--- config.mk ---
export PLATFORM = asap7
export DESIGN_NAME = mem_arb
export DESIGN_NICKNAME = d
export VERILOG_FILES = /design/src/rtl/mem_arb.sv
export SDC_FILE = /design/constraint.sdc
export NUM_CORES = 1
export LEC_CHECK = 0
export ABC_AREA = 1
export BUFFER_PORTS_ARGS = -buffer_cell BUFx2_ASAP7_75t_R
export CAP_MARGIN = 30
export CORE_UTILIZATION = 41
export CORNER = BC
export DETAILED_ROUTE_END_ITERATION = 10
export GPL_ROUTABILITY_DRIVEN = 1
export PLACE_DENSITY = 0.79
export SETUP_SLACK_MARGIN = 2.0
export SYNTH_ARGS = -nofsm -noshare
export SYNTH_HDL_FRONTEND = slang
export SYNTH_SLANG_ARGS = --single-unit
--- constraint.sdc ---
# times in ps, capacitances in fF
create_clock -name iw_clk -period 160 [get_ports iw_clk]
set_clock_uncertainty 5 [all_clocks]
set_input_delay 24 -clock iw_clk [delete_from_list [all_inputs] [get_ports iw_clk]]
set_output_delay 24 -clock iw_clk [all_outputs]
set_load 5 [all_outputs]
--- src/rtl/mem_arb.sv ---
// Two-port arbiter (A: fetch, B: load/store) in front of one single-port synchronous memory.
// Round-robin on conflict; a read response is held until its owner asserts rready.
module mem_arb #(
  parameter bit PRIO_B_FIRST = 1'b0,
  parameter int HBIT_ADDR    = 9,
  parameter int HBIT_DATA    = 23
) (
  input  logic               iw_clk,
  input  logic               iw_rst_n,
  input  logic               iw_a_req,
  input  logic [HBIT_ADDR:0] iw_a_addr,
  output logic               ow_a_gnt,
  output logic               ow_a_rvalid,
  input  logic               iw_a_rready,
  input  logic               iw_b_req,
  input  logic               iw_b_we,
  input  logic [HBIT_ADDR:0] iw_b_addr,
  input  logic [HBIT_DATA:0] iw_b_wdata,
  output logic               ow_b_gnt,
  output logic               ow_b_rvalid,
  input  logic               iw_b_rready,
  output logic [HBIT_DATA:0] ow_rdata,
  output logic               ow_mem_we,
  output logic [HBIT_ADDR:0] ow_mem_addr,
  output logic [HBIT_DATA:0] ow_mem_wdata,
  input  logic [HBIT_DATA:0] iw_mem_rdata
);

  // Handshake: a request is accepted only in a cycle where its gnt=1. A response
  // is offered while rvalid=1 and consumed in the cycle where rvalid=1 and rready=1;
  // rvalid depends only on registered state, never on same-cycle rready.
  typedef enum logic [1:0] {
    IDLE = 2'd0,
    RESP = 2'd1,
    HOLD = 2'd2
  } state_e;

  state_e             state_q;
  logic               owner_b_q;
  logic               last_b_q;
  logic [HBIT_DATA:0] hold_q;

  logic owner_rready;
  logic can_issue;
  logic a_wins;
  logic gnt_a;
  logic gnt_b;
  logic rd_gnt;

  always_comb begin
    owner_rready = owner_b_q ? iw_b_rready : iw_a_rready;
    // Reset is folded in so grants and the write strobe drop the instant reset asserts.
    can_issue    = iw_rst_n && ((state_q == IDLE) || owner_rready);
    a_wins       = !iw_b_req || last_b_q;
    gnt_a        = can_issue && iw_a_req && a_wins;
    gnt_b        = can_issue && iw_b_req && !(iw_a_req && a_wins);
    rd_gnt       = gnt_a || (gnt_b && !iw_b_we);
  end

  assign ow_a_gnt     = gnt_a;
  assign ow_b_gnt     = gnt_b;
  assign ow_mem_we    = gnt_b && iw_b_we;
  assign ow_mem_addr  = gnt_b ? iw_b_addr : iw_a_addr;
  assign ow_mem_wdata = iw_b_wdata;

  assign ow_a_rvalid  = (state_q != IDLE) && !owner_b_q;
  assign ow_b_rvalid  = (state_q != IDLE) &&  owner_b_q;
  assign ow_rdata     = (state_q == RESP) ? iw_mem_rdata : hold_q;

  always_ff @(posedge iw_clk or negedge iw_rst_n) begin
    if (!iw_rst_n) begin
      state_q   <= IDLE;
      owner_b_q <= 1'b0;
      // last_b_q=1 means B was granted last, so A wins the next conflict.
      last_b_q  <= !PRIO_B_FIRST;
      hold_q    <= '0;
    end else begin
      if (gnt_a || gnt_b) begin
        last_b_q <= gnt_b;
      end
      if (rd_gnt) begin
        state_q   <= RESP;
        owner_b_q <= gnt_b;
      end else if ((state_q != IDLE) && !owner_rready) begin
        state_q <= HOLD;
        if (state_q == RESP) begin
          hold_q <= iw_mem_rdata;
        end
      end else begin
        state_q <= IDLE;
      end
    end
  end

endmodule

* Word-level counts from Yosys, hierarchy flattened *
Cells that the tools add are included.
W data, S select, Z words.

storage, ports and cells
  input bits = 75
  register bits after elaboration = 28
  output and inout port bits = 63
  logic and storage cells = 34

cells by class
  equality and inequality tests = 1
  multiplexer cells = 5
  reduce and logical (&&, ||, !) cells = 23
  bitwise operators = 1

operators with widths
  operator              number
  $mux W24              1
  $logic_and A1 B1 Y1   11
  $mux W10              1
  $logic_not A1 Y1      5
  $logic_or A1 B1 Y1    4
  $mux W2               2
  $eq A2 B1 Y1 const B  1
  $logic_not A2 Y1      1
  $reduce_and A2 Y1     1
  $reduce_bool A2 Y1    1
  $mux W1               1
  $not A1 Y1            1

* Logic depth before layout (Yosys ltp) *
Gate-level depths: netlist (run 1).

  depth after elaboration = 9
  gate-level depth with buffers = 8
  depth with buffers taken out = 7

* Worst setup path before layout (run 1) *
Ideal clock, no wire load.

  path kind = reg2out
  start point = register owner_b_q
  end point = output ow_mem_addr[0]
  path slack = -27.7 ps
  path buffers = 1
  cell stages (with the launch flop) = 8
  arrival = 158.7 ps
  data required time = 131.0 ps
  path through = DFFASRHQNx1 INVx2 AND2x4 INVx2 AOI21x1 BUFx3 AOI21x1 AOI21x1

on the way
  cells in the longest elaborated chain, start to end = 6

ends and longest elaborated chain
  what                              RTL line  RTL
  from (decl)                       39        logic owner_b_q;
  from (signal assigned)            83        owner_b_q <= gnt_b;
  $mux W1                           51        owner_rready = owner_b_q ? iw_b_rready : iw_a_rready;
  $logic_or A1 B1 Y1                53        can_issue = iw_rst_n && ((state_q == IDLE) || owner_rready);
  $logic_and A1 B1 Y1               53
  $logic_and A1 B1 Y1 (2 in a row)  56        gnt_b = can_issue && iw_b_req && !(iw_a_req && a_wins);
  $mux W10                          63        assign ow_mem_addr = gnt_b ? iw_b_addr : iw_a_addr;
  to (decl)                         24        output logic [HBIT_ADDR:0] ow_mem_addr,

Every way passes these cells.

* Worst setup path in the final report (run 1) *
  start point = register state_q[0]
  end point = output ow_rdata[9]

on the way
  cells in the longest elaborated chain, start to end = 2

ends and longest elaborated chain
  what                    RTL line  RTL
  from (decl)             38        state_e state_q;
  from (signal assigned)  72        state_q <= IDLE;
  from (signal assigned)  82        state_q <= RESP;
  from (signal assigned)  85        state_q <= HOLD;
  $eq A2 B1 Y1            68        assign ow_rdata = (state_q == RESP) ? iw_mem_rdata : hold_q;
  $mux W24                --
  to (decl)               22        output logic [HBIT_DATA:0] ow_rdata,

Every way passes these cells.

==> qor.log, run 1 <==
INFO  die            die_width=10.5um
INFO  cells_and_area final_cell_count_no_fill=430
INFO  worst_setup_path timing.setup.critical_path_class=flip-flop to output pin
INFO  die            pin_count=138
INFO  synthesis      synth_top_area_share=0.361
INFO  timing         worst_slew_pin_slew=73.0ps
INFO  synthesis      ys_ff_latch=28
INFO  global_routing first_global_vias=2420
INFO  timing         final.setup.worst_slack=-69.2ps
INFO  worst_setup_path cp_data_required_time=131ps
INFO  timing         rsz_0062_raised_after_global_routing=true
INFO  outcome        run_status=finished with violations
INFO  drt            vias=2386
INFO  synthesis      synth_cells=242
INFO  worst_setup_path critPathLaunchType=flip-flop
INFO  run            timing.max_cap.violations=0
INFO  worst_setup_path crit_chain=INVx2 -> NAND2x2 -> BUFx6f -> NOR2x2 -> AO21x1 -> INVx2 -> BUFx6f
INFO  drt            ant_nets=0
INFO  power          total_power=2.47mW
INFO  place          globalplace.congestion=0.575
INFO  synthesis      synth.cell_area=29.4um^2
INFO  timing         final_max_slew_viol_count=0
INFO  synthesis      synth_area_leaders=DFFASRHQNx1_ASAP7_75t_R (36%), NOR2x1_ASAP7_75t_R (15%), AO21x1_ASAP7_75t_R (12%)
INFO  power          power_frac_seq=0.213
INFO  synthesis      seq_area_frac_synth=0.361
INFO  place          dpl.cell_count=406
INFO  place          dpl.hpwl=479um
INFO  cells_and_area n_antenna_cell=0
INFO  synthesis      async_flop_share=1.00
INFO  drt            drt-wirelength-per-cell=1.54um
INFO  clock_tree     cts_buffer_depth=2
INFO  min_path       min-delay-path-class=input pin to flip-flop
INFO  place          detailedPlace.worstSlack=-29.0ps
INFO  worst_setup_path worstPathArrival=200ps
INFO  power          p_clk_frac=0.046
INFO  place          place_area=37.7um^2
INFO  place          port-buffer-count=89
INFO  drt            viasPerCell=5.55
INFO  outcome        violations=setup timing
INFO  clock_tree     cts.reportedPaths.clkPinSlew=36ps
INFO  synthesis      synth_top_flop_cell=DFFASRHQNx1_ASAP7_75t_R
INFO  die            design.core.area=70.5um^2
INFO  die            start_util=0.417
INFO  clock_tree     cts-htree-levels=1
INFO  cells_and_area multi_input_combinational_cell_area=13.6um^2
INFO  worst_setup_path cpMaxStageDelayCell=DFFASRHQNx1_ASAP7_75t_R
INFO  global_routing grt_first_pass_wirelength=1080um
INFO  drt            drt_pass1_iterations=4
INFO  cells_and_area area.growth.synth_to_final=46.1%
INFO  die            design.die.area=109um^2
INFO  synthesis      yosysUniqueCellTypes=22
INFO  global_routing grt.overflow.total=0
INFO  clock_tree     clkLatencyLatePin=39ps
INFO  cells_and_area finish.instance_area=42.9um^2
INFO  timing         setup-violations-final=66
INFO  power          switching_power_share_of_the_total=0.438
INFO  cells_and_area fin_util=0.609
INFO  die            rows=31
INFO  power          power_switching=1.08mW
INFO  cells_and_area ff_latch_area=10.6um^2
INFO  cells_and_area final_net_count=444
INFO  drt            drt_iter0_drc=67
INFO  power          power.combinational.fraction=0.742
INFO  worst_setup_path worst-path-max-fanout=8
INFO  synthesis      synthDominantAreaCellType=DFFASRHQNx1_ASAP7_75t_R
INFO  power          p_per_area=57600nW/um^2
INFO  global_routing grt_max_degree=29
INFO  timing         period_share=1.43
INFO  synthesis      postSynthAreaPerCell=0.121um^2
INFO  synthesis      post-synth-top-count-cell=NOR2x1_ASAP7_75t_R
INFO  timing         hold_ws=2.27ps
INFO  timing         fmax=4.36GHz
INFO  clock_tree     clkSinkCount=28
INFO  cells_and_area layout-drive-gt1-share=0.516
INFO  timing         fin_tns_setup=-3066ps
INFO  worst_setup_path path_delay_family=flip-flops
INFO  timing         min_cycle_time_layout=229ps
INFO  power          internal-power=1.39mW
INFO  worst_setup_path critPathBufInv=4
INFO  synthesis      yosys-top-cells-count=NOR2x1_ASAP7_75t_R (49), AO21x1_ASAP7_75t_R (40), DFFASRHQNx1_ASAP7_75t_R (28)
INFO  clock_tree     root_buffer=BUFx2_ASAP7_75t_R
INFO  die            die_height=10.5um
INFO  drt            route.detailed.drc=0
INFO  clock_tree     cts_tree=built
INFO  clock_tree     numCtsBuffers=3
INFO  worst_setup_path timing.critical_path.slowest_cell_delay=56ps
INFO  power          total_leakage_power=22.8nW
INFO  cells_and_area fillers=367
INFO  timing         slew_headroom=0.772
INFO  synthesis      yosysWarningCount=1
INFO  timing         timing.final.hold_violations=0
INFO  power          ir_worst_vdd=12800uV
INFO  worst_setup_path endpoint_kind=output pin
INFO  drt            finalWirelength=664um
INFO  global_routing global_route.usage.total=0.0750
[registers in the layout (all words and copies together), names as in the netlist]
signal and count:
state_q 2, last_b_q 1, hold_q 24, owner_b_q 1
[cells in the final DEF, fill, tap and decap left out]
cell | netlist | layout
BUFx2_ASAP7_75t_R | 26 | 56
NOR2x1_ASAP7_75t_R | 49 | 42
BUFx3_ASAP7_75t_R | 3 | 41
AO21x1_ASAP7_75t_R | 40 | 40
BUFx6f_ASAP7_75t_R | 3 | 36
DFFASRHQNx1_ASAP7_75t_R | 28 | 28
TIEHIx1_ASAP7_75t_R | 1 | 28
INVx2_ASAP7_75t_R | 23 | 26
AOI21x1_ASAP7_75t_R | 22 | 22
INVx1_ASAP7_75t_R | 19 | 14
AO21x2_ASAP7_75t_R | 9 | 9
NOR2x2_ASAP7_75t_R | 1 | 8
INVx3_ASAP7_75t_R | 1 | 4
NAND2x2_ASAP7_75t_R | 2 | 3
AND2x4_ASAP7_75t_R | 1 | 3
OAI21x1_ASAP7_75t_R | 3 | 3
AOI22x1_ASAP7_75t_R | 1 | 1
AND2x2_ASAP7_75t_R | 3 | 1
INVx4_ASAP7_75t_R | 0 | 1
NAND3x2_ASAP7_75t_R | 0 | 1
BUFx12f_ASAP7_75t_R | 3 | 1
[cell families after synthesis]
group / Yosys count / synth area share
compound gates: 75 / 0.255
buf+inv: 80 / 0.200
flops: 28 / 0.361
other cells: 1 / 0.00149
simple gates: 58 / 0.183
[power by group through the flow]
| stage | Clock (mW) | Combinational [mW] | Sequential (mW) |
|---|---|---|---|
| after global placement | 0 | 1.43 | 0.531 |
| after detailed placement | 0 | 1.44 | 0.534 |
| after global routing | 0.122 | 1.89 | 0.535 |
| final | 0.112 | 1.83 | 0.525 |
| after CTS | 0.116 | 1.78 | 0.526 |
| after floorplan | 0 | 1.15 | 0.529 |
[final timing paths]
kind                                    end       start  cells after the start  slack (ps)
worst max-delay path            ow_rdata[9]  state_q[0]                      7         -69
worst min-delay path             state_q[0]    iw_b_req                      3           2
worst max register to register   hold_q[12]  state_q[0]                      9         -38
worst min register to register     last_b_q    last_b_q                      1          40
max in group asynchronous          last_b_q    iw_rst_n                      3         112
min in group asynchronous         owner_b_q    iw_rst_n                      3           4
[routing by layer]
layer | routed length (um) | up-vias | global-route usage
M1 | - | 944 | -
M2 | 230 | 1225 | 0.146
M3 | 311 | 138 | 0.148
M4 | 92 | 69 | 0.0489
M5 | 30 | 10 | 0.0241
M6 | 0 | 0 | 0.00293
M7 | 0 | - | 0
[repair_timing]
action | 4_1_cts | 5_1_grt
pin swaps | 1 | 4
gates cloned | 5 | 0
setup buffers | 13 | 8
gates resized for setup | 102 | 11
endpoints found under the hold margin | 27 | 0
hold buffers | 1 | 0
endpoints found under the setup margin | 66 | 66
[layout make-up]
| type | instances | area share |
|---|---|---|
| Timing Repair Buffer | 131 | 0.302 |
| Multi-Input combinational cell | 133 | 0.316 |
| Timing Repair inverter | 1 | 0.00170 |
| Inverter | 43 | 0.0550 |
| Clock inverter | 1 | 0.00170 |
| Tie cell | 28 | 0.0285 |
| Sequential cell | 28 | 0.247 |
| Clock buffer | 3 | 0.00510 |
| Tap cell | 62 | 0.0421 |
[worst reg2reg max path: cells and delay by family, from the launching register on]
| family | cells | stage delay, ps |
|---|---|---|
| flops | 1 | 57 |
| buf+inv | 6 | 78 |
| compound gates | 2 | 30 |
| simple gates | 1 | 15 |
(Power assumes the default switching activity.)
==> run 2, diff against run 1 <==
--- a/config.mk
+++ b/config.mk
@@ -8,11 +8,12 @@
 export ABC_AREA = 1
 export BUFFER_PORTS_ARGS = -buffer_cell BUFx2_ASAP7_75t_R
 export CAP_MARGIN = 30
-export CORE_UTILIZATION = 41
+export CORE_UTILIZATION = 42
 export CORNER = BC
+export CTS_BUF_LIST = BUFx4_ASAP7_75t_R BUFx8_ASAP7_75t_R
 export DETAILED_ROUTE_END_ITERATION = 10
 export GPL_ROUTABILITY_DRIVEN = 1
-export PLACE_DENSITY = 0.79
+export PLACE_DENSITY = 0.81
 export SETUP_SLACK_MARGIN = 2.0
 export SYNTH_ARGS = -nofsm -noshare
 export SYNTH_HDL_FRONTEND = slang
==> run 2 against run 1 <==
  * Maximum frequency down 2.5%
  * Setup slack worse by 5.9 ps
  * Sequential share of layout area down 0.22 points
  * Sequential power about the same
  * Global-route usage up 0.13 points
  * The run still ends with setup timing unresolved
  * First-iteration DRC count down 58%
  * Final cell count down 0.70%
  * Via count up 0.71%
  * Critical endpoint is now ow_rdata[12]
  * Hold slack worse by 1.7 ps
  * Clock power up 20%
==> qor.log, run 2 (synthesis gave the netlist of run 1 again) <==
INFO  outcome        run_status=finished with violations
INFO  outcome        violations=setup timing
INFO  cells_and_area largest_registers=hold_q: 24 flops, state_q: 2 flops
INFO  die            die_height=10.4um [-0.97%]
INFO  timing         final.setup.worst_slack=-75.1ps [-5.90 ps]
INFO  power          switching_power_share_of_the_total=0.438 [about the same]
INFO  clock_tree     numCtsBuffers=3 [unchanged]
INFO  cells_and_area largest-register=hold_q
INFO  power          total_leakage_power=22.9nW [+0.22%]
INFO  worst_setup_path endpoint_kind=output pin
INFO  global_routing grt_first_pass_wirelength=1100um [+1.0%]
INFO  run            timing.max_cap.violations=0 [unchanged]
INFO  cells_and_area final_cell_mix=BUFx2_ASAP7_75t_R (54), AO21x1_ASAP7_75t_R (40), BUFx6f_ASAP7_75t_R (39), BUFx3_ASAP7_75t_R (36), NOR2x1_ASAP7_75t_R (32)
INFO  drt            viasPerCell=5.63 [+1.4%]
INFO  die            die_width=10.4um [-0.97%]
INFO  timing         rsz_0062_raised_after_global_routing=true
INFO  worst_setup_path cp_data_required_time=131ps [about the same]
INFO  global_routing grt_max_degree=29 [unchanged]
INFO  power          total_power=2.52mW [+1.8%]
INFO  drt            ant_nets=0 [unchanged]
INFO  drt            drt_pass1_iterations=3 [-1]
INFO  clock_tree     cts.reportedPaths.clkPinSlew=24ps [-13 ps]
INFO  drt            vias=2403 [+0.71%]
INFO  die            pin_count=138 [unchanged]
INFO  die            design.core.area=67.4um^2 [-4.5%]
INFO  cells_and_area area.growth.synth_to_final=47.3%
INFO  timing         worst_slew_pin_slew=67.8ps [-5.24 ps]
INFO  worst_setup_path worst_r2r_path_depth=8 [-1]
INFO  cells_and_area fillers=364 [-0.82%]
INFO  cells_and_area n_antenna_cell=0 [unchanged]
INFO  global_routing first_global_vias=2424 [+0.17%]
INFO  place          dpl.hpwl=484um [+1.0%]
INFO  worst_setup_path timing.setup.critical_path_class=flip-flop to output pin
INFO  timing         final_max_slew_viol_count=0 [unchanged]
INFO  clock_tree     cts_buffer_depth=2 [unchanged]
INFO  timing         timing.final.hold_violations=0 [unchanged]
INFO  die            start_util=0.436 [+0.0195]
INFO  drt            drt-wirelength-per-cell=1.58um [+2.4%]
INFO  power          p_clk_frac=0.053 [+0.007]
INFO  power          power_switching=1.10mW [+1.8%]
INFO  global_routing global_route.usage.total=0.0764 [+0.00131]
INFO  worst_setup_path worstPathArrival=206ps [+6 ps]
INFO  timing         period_share=1.47 [+0.0369]
INFO  power          p_per_area=58100nW/um^2 [+0.96%]
INFO  place          detailedPlace.worstSlack=-28.9ps [+0.142 ps]
INFO  timing         fmax=4.25GHz [-2.5%]
INFO  drt            route.detailed.drc=0 [unchanged]
INFO  power          power_frac_seq=0.208 [-0.005]
INFO  drt            drt_iter0_drc=28 [-58%]
INFO  timing         setup-violations-final=66 [unchanged]
INFO  cells_and_area final_net_count=443 [-0.23%]
INFO  global_routing grt.overflow.total=0 [unchanged]
INFO  place          globalplace.congestion=0.551 [-4.2%]
INFO  cells_and_area largest_register_ff_count=24 [unchanged]
INFO  min_path       min_delay_path_depth=3 [unchanged]
INFO  cells_and_area fin_util=0.643 [+0.0341]
INFO  place          dpl.cell_count=409 [+0.74%]
INFO  power          ir_worst_vdd=15100uV [+17%]
INFO  cells_and_area mostFrequentLayoutCell=BUFx2_ASAP7_75t_R
INFO  power          power.combinational.fraction=0.738 [-0.004]
INFO  clock_tree     root_buffer=BUFx4_ASAP7_75t_R
INFO  clock_tree     cts_tree=built
INFO  timing         slew_headroom=0.788 [+0.0164]
INFO  clock_tree     cts-htree-levels=1 [unchanged]
INFO  cells_and_area final_cell_count_no_fill=427 [-0.70%]
INFO  worst_setup_path worst-path-max-fanout=8 [unchanged]
INFO  die            design.die.area=107um^2 [-1.9%]
INFO  die            rows=30 [-3.2%]
INFO  clock_tree     clkSinkCount=28 [unchanged]
INFO  drt            finalWirelength=675um [+1.7%]
INFO  cells_and_area layout-drive-gt1-share=0.537 [+0.0205]
INFO  timing         min_cycle_time_layout=235ps [+5.90 ps]
INFO  min_path       min-delay-path-class=input pin to flip-flop
INFO  worst_setup_path critPathLaunchType=flip-flop
INFO  power          internal-power=1.41mW [+1.9%]
INFO  place          port-buffer-count=89 [unchanged]
INFO  clock_tree     clkLatencyLatePin=42ps [+4 ps]
==> run 2: final cells by class <==
cell class | instances | area (um^2) | area share
clock inverters | 1 | 0.0729 | 0.00168
inverters | 43 | 2.36 | 0.0546
tie cells | 28 | 1.22 | 0.0283
repair buffers | 129 | 12.8 | 0.295
multi-input cells | 134 | 14.1 | 0.326
repair inverters | 1 | 0.0729 | 0.00168
flip-flops and latches | 28 | 10.6 | 0.245
well taps | 60 | 1.75 | 0.0404
clock buffers | 3 | 0.306 | 0.00707
==> run 2: critical path, stage by stage, from the launching register on <==
cell and delay [ps]:
DFFASRHQNx1_ASAP7_75t_R 54, BUFx6f_ASAP7_75t_R 19, NAND2x2_ASAP7_75t_R 15, BUFx6f_ASAP7_75t_R 22, NOR2x1_ASAP7_75t_R 10, AO21x1_ASAP7_75t_R 19, INVx2_ASAP7_75t_R 8, BUFx6f_ASAP7_75t_R 14
==> run 2: repair_timing <==
item / 4_1_cts / 5_1_grt
hold endpoints to repair: 27 / 0
setup endpoints to repair: 66 / 66
pin swaps: 1 / 3
setup buffers: 10 / 11
hold buffers: 1 / 0
gates resized for setup: 100 / 23
cloned: 5 / 0
==> run 2: per-stage QoR <==
step                hold slack [ps]  TNS [ps]  cell area (um^2)
CTS                            1.06     -3058              41.7
finish                        0.528     -3267              43.3
global placement               38.6     -1061              38.1
global route                   1.33     -3579              43.3
floorplan                     -6.79      -472              30.9
detailed placement             38.6     -1142              38.1
==> run 2: worst paths after layout <==
| check | start | to | slack [ps] |
|---|---|---|---|
| hold reg to reg | last_b_q | last_b_q | 40 |
| max in group asynchronous | iw_rst_n | last_b_q | 111 |
| setup / recovery | state_q[1] | ow_rdata[12] | -75 |
| setup reg to reg | state_q[1] | hold_q[12] | -34 |
| min in group asynchronous | iw_rst_n | state_q[1] | 5 |
| hold / removal | iw_b_req | state_q[0] | 0.5 |
==> run 2: power groups by stage <==
| stage | Sequential (mW) | Combinational [mW] | Clock, mW |
|---|---|---|---|
| 2_1_floorplan | 0.529 | 1.15 | 0 |
| 3_3_place_gp | 0.531 | 1.46 | 0 |
| 3_5_place_dp | 0.533 | 1.47 | 0 |
| 4_1_cts | 0.523 | 1.78 | 0.134 |
| 5_1_grt | 0.532 | 1.92 | 0.139 |
| 6_report | 0.524 | 1.86 | 0.134 |
==> run 2: per-layer routing <==
layer  track usage  part of all wire  vias to the layer above  routed length, um
M7               0                 0                        -                  0
M2           0.159              0.35                     1234                238
M6         0.00239            0.0015                        0                  1
M5          0.0321             0.059                       10                 40
M3           0.153              0.49                      149                330
M4          0.0275             0.098                       66                 66
M1               -                 -                      944                  -
==> run 3, diff against run 2 <==
--- a/constraint.sdc
+++ b/constraint.sdc
@@ -3,4 +3,4 @@
 set_clock_uncertainty 5 [all_clocks]
 set_input_delay 24 -clock iw_clk [delete_from_list [all_inputs] [get_ports iw_clk]]
 set_output_delay 24 -clock iw_clk [all_outputs]
-set_load 5 [all_outputs]
+set_load 1 [all_outputs]
==> run 3 against run 2 <==
  * Sequential power barely moved
  * Global-route usage decreased by 0.52 points
  * The flow still finishes with violations (setup timing)
  * Clock power is 3% lower
  * Largest cell class unchanged
==> qor.log, run 3 (synthesis gave the netlist of run 1 again) <==
INFO  timing         min_cycle_time_layout=226ps [-9.26 ps]
INFO  drt            m4_wirelength=76um [+15%]
INFO  run            timing.max_cap.violations=0 [unchanged]
INFO  power          total_power=1.92mW [-24%]
INFO  timing         hold_ws=2.68ps [+2.15 ps]
INFO  place          globalplace.congestion=0.538 [-2.4%]
INFO  clock_tree     clkLatencyLatePin=41ps [about the same]
INFO  worst_setup_path timing.critical_path.slowest_cell_delay=49ps [-5 ps]
INFO  die            rows=30 [unchanged]
INFO  timing         slew_headroom=0.801 [+0.0127]
INFO  cells_and_area mostFrequentLayoutCell=BUFx2_ASAP7_75t_R
INFO  global_routing grt.overflow.total=0 [unchanged]
INFO  power          total_leakage_power=19.5nW [-15%]
INFO  cells_and_area final_cell_mix=BUFx2_ASAP7_75t_R (65), BUFx3_ASAP7_75t_R (44), NOR2x1_ASAP7_75t_R (41), AO21x1_ASAP7_75t_R (40)
INFO  global_routing first_global_vias=2378 [-1.9%]
INFO  die            die_width=10.4um [unchanged]
INFO  worst_setup_path path_delay_family=buffers and inverters
INFO  worst_setup_path worst-path-max-fanout=11 [+3]
INFO  clock_tree     clkSinkCount=28 [unchanged]
INFO  worst_setup_path worstPathArrival=197ps [-9 ps]
INFO  die            design.die.area=107um^2 [unchanged]
INFO  worst_setup_path crit_chain=BUFx3 -> AOI22x1 -> AOI21x1 -> BUFx6f -> AOI21x1 -> AOI21x1 -> BUFx2
INFO  cells_and_area largest-register=hold_q
INFO  worst_setup_path timing.setup.critical_path_class=flip-flop to output pin
INFO  worst_setup_path critPathLaunchType=flip-flop
INFO  min_path       min-delay-path-class=input pin to flip-flop
INFO  timing         period_share=1.41 [-0.0579]
INFO  power          p_per_area=48100nW/um^2 [-17%]
INFO  global_routing global_route.usage.total=0.0712 [-0.00516]
INFO  cells_and_area fillers=357 [-1.9%]
INFO  timing         fin_tns_setup=-2711ps [+556 ps]
INFO  timing         worst_slew_pin_slew=63.8ps [-4.05 ps]
INFO  drt            route.detailed.drc=0 [unchanged]
INFO  drt            drt_iter0_drc=22 [-21%]
INFO  timing         fmax=4.43GHz [+4.1%]
INFO  cells_and_area final_net_count=432 [-2.5%]
INFO  outcome        violations=setup timing
INFO  drt            drt_pass1_iterations=2 [-1]
INFO  worst_setup_path cp_data_required_time=131ps [about the same]
INFO  clock_tree     cts.reportedPaths.clkPinSlew=22ps [-2 ps]
INFO  clock_tree     cts_tree=built
INFO  cells_and_area finish.instance_area=39.9um^2 [-7.8%]
INFO  drt            viasPerCell=5.65 [+0.47%]
INFO  cells_and_area largest_register_ff_count=24 [unchanged]
INFO  timing         final_max_slew_viol_count=0 [unchanged]
INFO  global_routing grt_max_degree=29 [unchanged]
INFO  drt            drt-wirelength-per-cell=1.50um [-5.4%]
INFO  power          ir_worst_vdd=9380uV [-38%]
INFO  timing         timing.final.hold_violations=0 [unchanged]
INFO  timing         rsz_0062_raised_after_global_routing=true
INFO  worst_setup_path cpMaxStageDelayCell=DFFASRHQNx1_ASAP7_75t_R
INFO  drt            wl_m2=217um [-8.8%]
INFO  global_routing grt_first_pass_wirelength=1030um [-5.8%]
INFO  die            pin_count=138 [unchanged]
INFO  place          port-buffer-count=89 [unchanged]
INFO  die            die_height=10.4um [unchanged]
INFO  worst_setup_path endpoint_kind=output pin
INFO  clock_tree     root_buffer=BUFx4_ASAP7_75t_R
INFO  cells_and_area area.growth.synth_to_final=35.8%
INFO  clock_tree     numCtsBuffers=3 [unchanged]
INFO  die            design.core.area=67.4um^2 [unchanged]
INFO  clock_tree     cts-htree-levels=1 [unchanged]
INFO  outcome        run_status=finished with violations
INFO  drt            route.m3.wl=290um [-12%]
INFO  drt            vias=2352 [-2.1%]
INFO  drt            ant_nets=0 [unchanged]
INFO  clock_tree     cts_buffer_depth=2 [unchanged]
INFO  timing         final.setup.worst_slack=-65.8ps [+9.26 ps]
INFO  cells_and_area layout-drive-gt1-share=0.492 [-0.0452]
INFO  timing         setup-violations-final=66 [unchanged]
INFO  place          place_area=36.8um^2 [-3.3%]
INFO  drt            finalWirelength=622um [-7.9%]
INFO  worst_setup_path cell_type_with_the_highest_occurrence_count_on_the_critical_path=AOI21x1_ASAP7_75t_R
INFO  cells_and_area largest_registers=hold_q: 24 flops, state_q: 2 flops
INFO  place          dpl.hpwl=463um [-4.3%]
INFO  die            start_util=0.436 [unchanged]
INFO  worst_setup_path critPathBufInv=3 [-1]
INFO  cells_and_area n_antenna_cell=0 [unchanged]
[run 3: cell count changes in the layout (fill, tap and decap cells not counted), sizes merged]
| cell | previous run | this run |
|---|---|---|
| NAND2 | 4 | 3 |
| BUF | 132 | 122 |
[run 3: worst min-delay path: stages]
cell and delay (ps):
BUFx2_ASAP7_75t_R 11, AO21x1_ASAP7_75t_R 19, OAI21x1_ASAP7_75t_R 8
[run 3: metrics by stage]
step,cells,utilization,worst slack (ps)
final,416,0.592,-65.8
after global routing,416,0.592,-72.3
after CTS,412,0.575,-66.2
after detailed placement,396,0.547,-23.3
after global placement,396,0.547,-19.8
after floorplan,269,-,-16.4
[run 3: where the power goes]
group | switching, mW | leakage [nW] | internal [mW]
clock network | 0.0808 | 0.277 | 0.0490
logic | 0.595 | 16.1 | 0.673
registers | 0.0929 | 3.16 | 0.430
total | 0.769 | 19.5 | 1.15
[run 3: repair_timing]
action                                  in CTS  in global routing
pin swaps                                    3                  4
endpoints found under the setup margin      66                 66
setup buffers                                8                  7
gates resized for setup                     26                 21
hold buffers                                 1                  0
gates cloned                                 4                  0
hold endpoints to repair                    27                  0
[run 3: per-layer routing]
| layer | track usage | vias to the layer above |
|---|---|---|
| M7 | 0 | - |
| M6 | 0.00179 | 0 |
| M5 | 0.0255 | 10 |
| M4 | 0.0346 | 69 |
| M3 | 0.141 | 174 |
| M2 | 0.146 | 1178 |
| M1 | - | 921 |
[run 3: layout make-up]
cell class	count	area, um^2	share of cell area
multi-input combinational	133	13.5	0.339
clock inverter	1	0.0729	0.00183
timing repair inverter	1	0.0729	0.00183
tie	28	1.22	0.0307
clock buffer	3	0.306	0.00768
inverter	43	2.29	0.0574
sequential	28	10.6	0.266
tap	60	1.75	0.0439
timing repair buffer	119	10.0	0.252
[run 3: path summary, 6_finish.rpt]
| path | cells after the start | slack (ps) | endpoint | from |
|---|---|---|---|---|
| max | 7 | -66 | ow_mem_addr[2] | owner_b_q |
| min | 3 | 3 | state_q[0] | iw_b_req |
| max reg2reg | 8 | -24 | hold_q[13] | state_q[0] |
| min reg2reg | 2 | 48 | hold_q[0] | hold_q[0] |
| max in group asynchronous | 3 | 108 | last_b_q | iw_rst_n |
| min in group asynchronous | 3 | 10 | hold_q[15] | iw_rst_n |
